--- src/rtl/bcd_seg_display.sv ---
// rtl/bcd_seg_display.sv - binary count to BCD with multiplexed 4-digit seven-segment scan
module bcd_seg_display #(
  parameter int REFRESH_DIV = 100000,
  parameter bit BLANK_LZ    = 1'b1
) (
  input  logic       clk,
  input  logic       rst,
  input  logic [7:0] cnt,
  output logic [3:0] an,
  output logic [6:0] seg,
  output logic       dp,
  output logic       busy
);

  localparam int RW = (REFRESH_DIV > 1) ? $clog2(REFRESH_DIV) : 1;
  localparam logic [RW-1:0] RC_LAST = RW'(REFRESH_DIV - 1);

  typedef enum logic [1:0] {IDLE, CONVERT, LOAD} state_t;

  state_t      state;
  logic [7:0]  last_cnt;
  logic [7:0]  cap;
  logic [7:0]  shift_reg;
  logic [11:0] bcd;
  logic [11:0] bcd_adj;
  logic [2:0]  iter;
  logic [11:0] disp_reg;

  logic [RW-1:0] rc;
  logic [1:0]    idx;

  logic [3:0] nib;
  logic       blank;
  logic [3:0] an_next;
  logic [6:0] seg_next;

  function automatic logic [6:0] seg_decode(input logic [3:0] d);
    case (d)
      4'd0:    return 7'h01;
      4'd1:    return 7'h4F;
      4'd2:    return 7'h12;
      4'd3:    return 7'h06;
      4'd4:    return 7'h4C;
      4'd5:    return 7'h24;
      4'd6:    return 7'h20;
      4'd7:    return 7'h0F;
      4'd8:    return 7'h00;
      4'd9:    return 7'h04;
      default: return 7'h7F;
    endcase
  endfunction

  // Add-3 correction on every BCD nibble that is 5 or more, applied before each shift
  always_comb begin
    bcd_adj = bcd;
    for (int i = 0; i < 3; i++) begin
      if (bcd[4*i +: 4] >= 4'd5) begin
        bcd_adj[4*i +: 4] = bcd[4*i +: 4] + 4'd3;
      end
    end
  end

  // Conversion FSM: capture on change, eight shift-add-3 steps, then publish to disp_reg
  always_ff @(posedge clk or posedge rst) begin
    if (rst) begin
      state     <= IDLE;
      last_cnt  <= 8'd0;
      cap       <= 8'd0;
      shift_reg <= 8'd0;
      bcd       <= 12'd0;
      iter      <= 3'd0;
      disp_reg  <= 12'd0;
      busy      <= 1'b0;
    end else begin
      case (state)
        IDLE: begin
          if (cnt != last_cnt) begin
            cap       <= cnt;
            shift_reg <= cnt;
            bcd       <= 12'd0;
            iter      <= 3'd0;
            state     <= CONVERT;
            busy      <= 1'b1;
          end
        end
        CONVERT: begin
          {bcd, shift_reg} <= {bcd_adj[10:0], shift_reg, 1'b0};
          iter             <= iter + 3'd1;
          if (iter == 3'd7) begin
            state <= LOAD;
          end
        end
        LOAD: begin
          disp_reg <= bcd;
          last_cnt <= cap;
          state    <= IDLE;
          busy     <= 1'b0;
        end
        default: begin
          state <= IDLE;
          busy  <= 1'b0;
        end
      endcase
    end
  end

  // Refresh prescaler and digit slot index; slot 3 is a blank slot for 1/4 duty
  always_ff @(posedge clk or posedge rst) begin
    if (rst) begin
      rc  <= '0;
      idx <= 2'd0;
    end else if (rc == RC_LAST) begin
      rc  <= '0;
      idx <= idx + 2'd1;
    end else begin
      rc <= rc + RW'(1);
    end
  end

  // Select the digit for the current slot and apply leading-zero blanking
  always_comb begin
    nib   = 4'd0;
    blank = 1'b1;
    case (idx)
      2'd0: begin
        nib   = disp_reg[3:0];
        blank = 1'b0;
      end
      2'd1: begin
        nib   = disp_reg[7:4];
        blank = BLANK_LZ && (disp_reg[11:8] == 4'd0) && (disp_reg[7:4] == 4'd0);
      end
      2'd2: begin
        nib   = disp_reg[11:8];
        blank = BLANK_LZ && (disp_reg[11:8] == 4'd0);
      end
      default: begin
        nib   = 4'd0;
        blank = 1'b1;
      end
    endcase
    an_next  = blank ? 4'b1111 : ~(4'b0001 << idx);
    seg_next = blank ? 7'h7F : seg_decode(nib);
  end

  // Registered anode and segment drive, one cycle behind the slot index
  always_ff @(posedge clk or posedge rst) begin
    if (rst) begin
      an  <= 4'b1111;
      seg <= 7'h7F;
    end else begin
      an  <= an_next;
      seg <= seg_next;
    end
  end

  assign dp = 1'b1;

endmodule

--- config.mk ---
export PLATFORM = ihp-sg13g2
export DESIGN_NAME = bcd_seg_display
export DESIGN_NICKNAME = d
export VERILOG_FILES = /design/src/rtl/bcd_seg_display.sv
export SDC_FILE = /design/constraint.sdc
export NUM_CORES = 1
export LEC_CHECK = 0
export BUFFER_PORTS_ARGS = -buffer_cell sg13g2_buf_2
export CORE_UTILIZATION = 30
export CTS_CLUSTER_SIZE = 4
export DETAILED_ROUTE_END_ITERATION = 12
export PLACE_DENSITY_LB_ADDON = 0.08
export SLEW_MARGIN = 20
export SYNTH_ARGS = -nofsm -noshare
export SYNTH_HDL_FRONTEND = slang
export SYNTH_SLANG_ARGS = --single-unit
export TNS_END_PERCENT = 5
--- constraint.sdc ---
create_clock -name clk -period 2.1 [get_ports clk]
set_input_delay 0.105 -clock clk [delete_from_list [all_inputs] [get_ports clk]]
set_output_delay 0.105 -clock clk [all_outputs]
set_load 0.05 [all_outputs]
==> results of run 1 <==
placed cells by master (no fill, tap or decap), drive strengths merged, types with 8 or more instances in the layout:
master,n
o21ai,16
nor2b,11
buf,62
nor2,23
xnor2,24
mux2,51
nand2,14
inv,38
a21o,8
nor3,11
nand2b,8
dfrbpq,83
metrics by stage:
step	setup WS (ns)	hold slack [ns]	instances	util [%]
global route	0.425	0.00382	407	35.2
detailed placement	0.588	0.273	375	31.5
CTS	0.562	0.00396	406	35.1
floorplan	0.349	0.236	344	-
finish	0.577	0.0278	407	35.2
global placement	0.595	0.277	375	31.5
power by group:
group / internal (uW) / switching, uW
combinational: 539 / 515
sequential: 2820 / 228
clock: 1160 / 517
timing repair:
item | CTS | global route
hold buffers | 1 | 1
hold endpoints to repair | 1 | 1
setup buffers | 0 | 0
kinds of logic after synthesis:
family / Yosys count / synth area share, %
XOR/XNOR: 30 / 6.19
multiplexers: 51 / 13.2
AO/OA/AOI/OAI: 38 / 5.70
flip-flops: 83 / 57.8
buffers and inverters: 39 / 3.79
AND/OR/NAND/NOR: 101 / 13.2
other: 1 / 0.103
routing by layer:
| layer | track usage [%] | vias up | part of all wire (%) |
|---|---|---|---|
| Metal3 | 7.14 | 9 | 46 |
| Metal5 | 0 | - | 0 |
| Metal4 | 0 | 0 | 0.29 |
| Metal1 | - | 1353 | - |
| Metal2 | 10.2 | 1096 | 54 |
cell type report:
class	count	area, sq um
Multi-Input combinational cell	220	2700
Tie cell	2	14.5
Clock buffer	17	749
Clock inverter	13	70.8
Sequential cell	83	4070
Timing Repair Buffer	47	396
Inverter	25	136
Fill cell	1433	15000
path summary, 6_finish.rpt:
check,start,endpoint
worst max-delay path,cnt[5],cap[0]$_DFFE_PP0P_
worst min-delay path,cnt[7],cap[7]$_DFFE_PP0P_
worst max register to register,last_cnt[5]$_DFFE_PP0P_,cap[0]$_DFFE_PP0P_
worst min register to register,idx[0]$_DFFE_PP0P_,an[0]$_DFF_PP1_
max in group asynchronous,rst,last_cnt[0]$_DFFE_PP0P_
min in group asynchronous,rst,rc[3]$_DFF_PP0_
==> results.env, run 1 <==
SYNTH_CELLS=343
CTS_ROOT_BUF='buf_8'
INSERTEDDIODECOUNT=0
CRITICAL_PATH.MAX_STAGE_DELAY_NS=0.36
TIMING.MAX_SLEW.REL_SLACK_PCT=82.6
SYNTH-SEQ-AREA-SHARE_PCT=57.8
CLK-INSERTION-DELAY-LATE_NS=0.31
WORST_R2R_PATH_DEPTH=6
FMAX_MHz=657
ROUTE.VIAS.TOTAL=2458
DIE_HEIGHT_UM=188
ANTENNA_FOUND_INITIAL=0
CRITICAL_PATH_DEPTH=8
POST_DRT_VIA_CELL_RATIO=6.04
SYNTH.TOP_CELLS.BY_AREA='dfrbpq_1 (58%), mux2_1 (13%), xnor2_1 (5.0%)'
IOPINCOUNT=23
POST_CTS_RESIZE_COUNT=0
NETLIST_AREA_SQ_MM=0.00704
POWER.IR.VDD_WORST_uV=3930
MAX_CAP_VIOLATIONS=0
FINAL_NETS=406
STATUS='complete, but fails checks'
TOTAL_POWER_uW=5780
PINS_OVER_THEIR_FANOUT_LIMIT=1
FINAL_MIN_PERIOD_OVER_CLOCK_PERIOD_PCT=72.5
YOSYSMOSTFREQUENTCELL='dfrbpq_1'
GRT_START_MAX_NET_PINS=17
WL_PER_CELL_UM=25.6
STD_CELL_ROWS=40
CRIT_ARRIVAL_NS=1.70
RSZ0062_AT_GRT='false'
SYNTH-SEQ-CELLS=83
ROUTE.METAL4.WL_UM=30
TIMING.CRITICAL_PATH.SLOWEST_STAGE_CELL='dlygate4sd3_1'
FINAL_PERIOD_MINUS_WORST_SETUP_SLACK_NS=1.52
HOLD_PATH_CLASS='input pin to register'
STARTPOINT_TYPE='input pin'
TIMING_WORST_SLEW_PIN_VALUE_NS=0.435
FIRSTDRTPASSITERS=4
CRITICALPATHCATEGORY='input pin to register'
CTS_MAX_LEVEL=4
PLACEABLECOREAREA_SQ_MM=0.0231
CTS_INSERTED_BUFFERS=17
LAYOUT.CELL_AREA.NON_FILLER_SQ_MM=0.00813
PLACEMENT.IO_BUFFERS=20
GRT_USE_TOTAL_PCT=4.26
DIE_AREA_SQ_MM=0.0354
CRITPATHTOPFAMILY='buffers and inverters'
CP.REQUIRED_NS=2.28
CRIT_PATH_END_KIND='register'
HPWLAFTERDP_UM=7560
ANT_NETS=0
FINALWEIGHTEDCONGESTION=0.453
POST_SYNTH_NUM_CELL_TYPES=30
CP_CELL_SEQUENCE='dlygate4sd3_1 > buf_2 > xnor2_1 > nand4_1 > o21ai_1 > buf_1 > nor2_1 > a21o_1'
CLOCK_SINK_COUNT=83
DIEWIDTH_UM=188
GRT_OVERFLOW_TOTAL=0
FLOORPLAN.INITIALDENSITY_PCT=30.5
AREA_DELTA_SYNTH_FINAL_PCT=15.5
R2R_SLACK_NS=0.64
VIOLATIONS='max-fanout violations'
CRITICAL_PATH.N_BUFFERS_INVERTERS=3
TAPCELLCOUNT=0
CTS.CLK_SLEW.WORST_PATHS_NS=0.03
POST_ROUTE_CELLS_DRIVE_ABOVE_1_SHARE_PCT=10.1
HOLD_DEPTH=2
SYNTH_TOP_CELL_BY_AREA='dfrbpq_1'
SYNTH_TOP_FLOP_CELL='dfrbpq_1'
WORST-PATH-MAX-FANOUT=7
SYNTH_TOP_CELLS_BY_COUNT='dfrbpq_1 (83), mux2_1 (49), inv_1 (25)'
SYN_AVG_CELL_AREA_SQ_UM=20.5
SYNTH_LARGEST_TYPE_AREA_FRACTION_PCT=57.8
VIA_COUNT_OF_THE_FIRST_GLOBAL_ROUTING_PASS=2743
LEAKAGE_uW=0.989
TIMING.FINAL.MAX_SLEW_VIOLATIONS=0
METAL2_LENGTH_UM=5600
SETUP_TNS_NS=0
CTS.PATH.MAX_BUFFERS=2
DPL-INSTANCE-AREA_SQ_MM=0.00728
DRCVIOLATIONCOUNT=0
METAL3WIRELENGTH_UM=4800
PWR_DENSITY_CELL_mW_PER_MM2=711
FINAL_NUMBER_OF_SETUP_VIOLATING_ENDPOINTS=0
FIRST_PASS_GRT_WIRE_LENGTH_UM=17000
LARGEST_REGISTER_FFS=17
TIMING_HOLD_VIOLATIONS_FINAL=0
TRITONCTS='done'
ROUTED_WIRELENGTH_UM=10400
DRT-INITIAL-DRC-COUNT=86
WORST_CLOCK_SKEW_NS=0.0198
YS_WARN_COUNT=1
Note: power is estimated with default switching activity, not from simulation.
==> run 2, diff against run 1 <==
Clock period 2.1 ns to 1.4 ns, I/O delays scaled along.
==> results.env, run 2 (synthesized netlist as in run 1, its figures left out) <==
CTS.PATH.MAX_BUFFERS=2
FINALWEIGHTEDCONGESTION=0.457
GRT_START_MAX_NET_PINS=17
POST_ROUTE_CELLS_DRIVE_ABOVE_1_SHARE_PCT=11.1
CTS_ROOT_BUF='buf_8'
DRCVIOLATIONCOUNT=0
SETUP_TNS_NS=0
MULTI_INPUT_AREA_SQ_MM=0.00270
VIOLATIONS='max-fanout violations'
NUMPLACEDINSTANCES=383
LARGEST_REGISTER_FFS=17
POWER.IR.VDD_WORST_uV=12600
FINAL_PERIOD_MINUS_WORST_SETUP_SLACK_NS=1.23
TRITONCTS='done'
N_FILL_CELL=1435
TOTAL_POWER_uW=8710
POST_CTS_RESIZE_COUNT=0
CRITPATHTOPFAMILY='buffers and inverters'
CLK-INSERTION-DELAY-LATE_NS=0.30
WORST_CLOCK_SKEW_NS=0.00556
TAPCELLCOUNT=0
HOLD_DEPTH=4
DIE_AREA_SQ_MM=0.0354
FMAX_MHz=813
FINAL_CELL_MIX='dfrbpq_1 (83), mux2_1 (49), inv_1 (37), buf_1 (29)'
HOLD-WORST-SLACK_NS=0.0231
FIRSTDRTPASSITERS=4
STARTPOINT_TYPE='register'
GRT_OVERFLOW_TOTAL=0
WORST_R2R_PATH_DEPTH=7
HOLD_PATH.STARTPOINT='cnt[0]'
CRITICAL_PATH.N_BUFFERS_INVERTERS=2
FINALNONFILLERCELLS=422
FINAL_NETS=421
TIMING_HOLD_VIOLATIONS_FINAL=0
POST_DRT_VIA_CELL_RATIO=5.89
IOPINCOUNT=23
FINAL_NUMBER_OF_SETUP_VIOLATING_ENDPOINTS=0
DIE_HEIGHT_UM=188
CRITICALPATHCATEGORY='register to register'
PLACEABLECOREAREA_SQ_MM=0.0231
WORSTREG2REGSTART='idx[1]$_DFFE_PP0P_'
CRITICAL_PATH.MAX_STAGE_DELAY_NS=0.24
RSZ0062_AT_GRT='false'
WORSTSETUPSTARTPOINT='idx[1]$_DFFE_PP0P_'
FINAL_MIN_PERIOD_OVER_CLOCK_PERIOD_PCT=87.8
CRIT_PATH_END_KIND='register'
CLOCK_SINK_COUNT=83
HOLD_PATH_CLASS='input pin to register'
CRIT_ARRIVAL_NS=1.39
LEAKAGE_uW=0.978
PLACEMENT.IO_BUFFERS=20
TIMING_WORST_SLEW_PIN_VALUE_NS=0.294
DPL-INSTANCE-AREA_SQ_MM=0.00734
CTS.CLK_SLEW.WORST_PATHS_NS=0.03
CP_CELL_SEQUENCE='buf_1 > nor2b_2 > mux2_2 > o21ai_1 > nand3_1 > buf_4 > nor3_1'
VIA_COUNT_OF_THE_FIRST_GLOBAL_ROUTING_PASS=2702
DIEWIDTH_UM=188
TIMING.CRITICAL_PATH.SLOWEST_STAGE_CELL='dfrbpq_1'
DRT-INITIAL-DRC-COUNT=83
CTS_INSERTED_BUFFERS=17
FIRST_PASS_GRT_WIRE_LENGTH_UM=17000
FLOORPLAN.INITIALDENSITY_PCT=30.5
WORST-PATH-MAX-FANOUT=8
R2R_SLACK_NS=0.17
WL_PER_CELL_UM=25.0
CP.REQUIRED_NS=1.57
ROUTED_WIRELENGTH_UM=10600
MOST_COMMON_LIBRARY_CELL_IN_THE_LAYOUT_IGNORING_FILL_AND_TAPS='dfrbpq_1'
TIMING.FINAL.MAX_SLEW_VIOLATIONS=0
GRT_USE_TOTAL_PCT=4.27
MAX_CAP_VIOLATIONS=0
TIMING.MAX_SLEW.REL_SLACK_PCT=88.3
AREA_DELTA_SYNTH_FINAL_PCT=18.1
ANTENNA_FOUND_INITIAL=0
LAYOUT.CELL_AREA.NON_FILLER_SQ_MM=0.00831
ANT_NETS=0
ROUTE.VIAS.TOTAL=2486
CTS_MAX_LEVEL=4
PINS_OVER_THEIR_FANOUT_LIMIT=1
INSERTEDDIODECOUNT=0
HOLD-PATH-ENDPOINT='shift_reg[0]$_DFFE_PP0P_'
PWR_DENSITY_CELL_mW_PER_MM2=1050
CRITICAL_PATH_DEPTH=7
HPWLAFTERDP_UM=7660
REGTOREGENDPOINT='seg[2]$_DFF_PP1_'
STATUS='complete, but fails checks'
SEQ_AREA_SQ_MM=0.00407
STD_CELL_ROWS=40
[run 2: metal layers]
| layer | global-route usage (%) | routed length, um | up-vias |
|---|---|---|---|
| Metal1 | - | - | 1383 |
| Metal2 | 10.2 | 5680 | 1087 |
| Metal3 | 7.17 | 4790 | 16 |
| Metal4 | 0 | 78 | 0 |
| Metal5 | 0 | 0 | - |
[run 2: where the power goes]
part | internal, uW | switching [uW]
sequential | 4230 | 341
clock | 1740 | 786
combinational | 842 | 774
total | 6810 | 1900
[run 2: cell type report]
cell class / count / area share (%)
flip-flops and latches: 83 / 48.9
repair buffers: 62 / 6.90
clock buffers: 17 / 9.02
tie cells: 2 / 0.175
multi-input cells: 220 / 32.5
clock inverters: 13 / 0.852
inverters: 25 / 1.66
[run 2: per-stage QoR]
step / setup slack [ns] / utilization (%)
5_1_grt: 0.0261 / 36.0
3_5_place_dp: 0.105 / 31.8
3_3_place_gp: 0.163 / 31.8
6_report: 0.170 / 36.0
4_1_cts: 0.107 / 35.9
2_1_floorplan: 0.314 / -
[run 2: how the worst max path moves through the flow]
stage,to
after detailed placement,seg[2]$_DFF_PP1_
after global placement,seg[3]$_DFF_PP1_
after floorplan,seg[2]$_DFF_PP1_
after CTS,seg[2]$_DFF_PP1_
final,seg[2]$_DFF_PP1_
after global routing,seg[2]$_DFF_PP1_
[run 2: what timing repair did]
item | in CTS | in global routing
setup endpoints to repair | 0 | 4
setup buffers | 0 | 1
hold buffers | 8 | 0
hold endpoints to repair | 8 | 0
[run 2: tightest hold or removal path, cell delays in order]
cell and delay, ns:
buf_2 0.07, inv_1 0.03, nor2_1 0.04, a21o_1 0.08
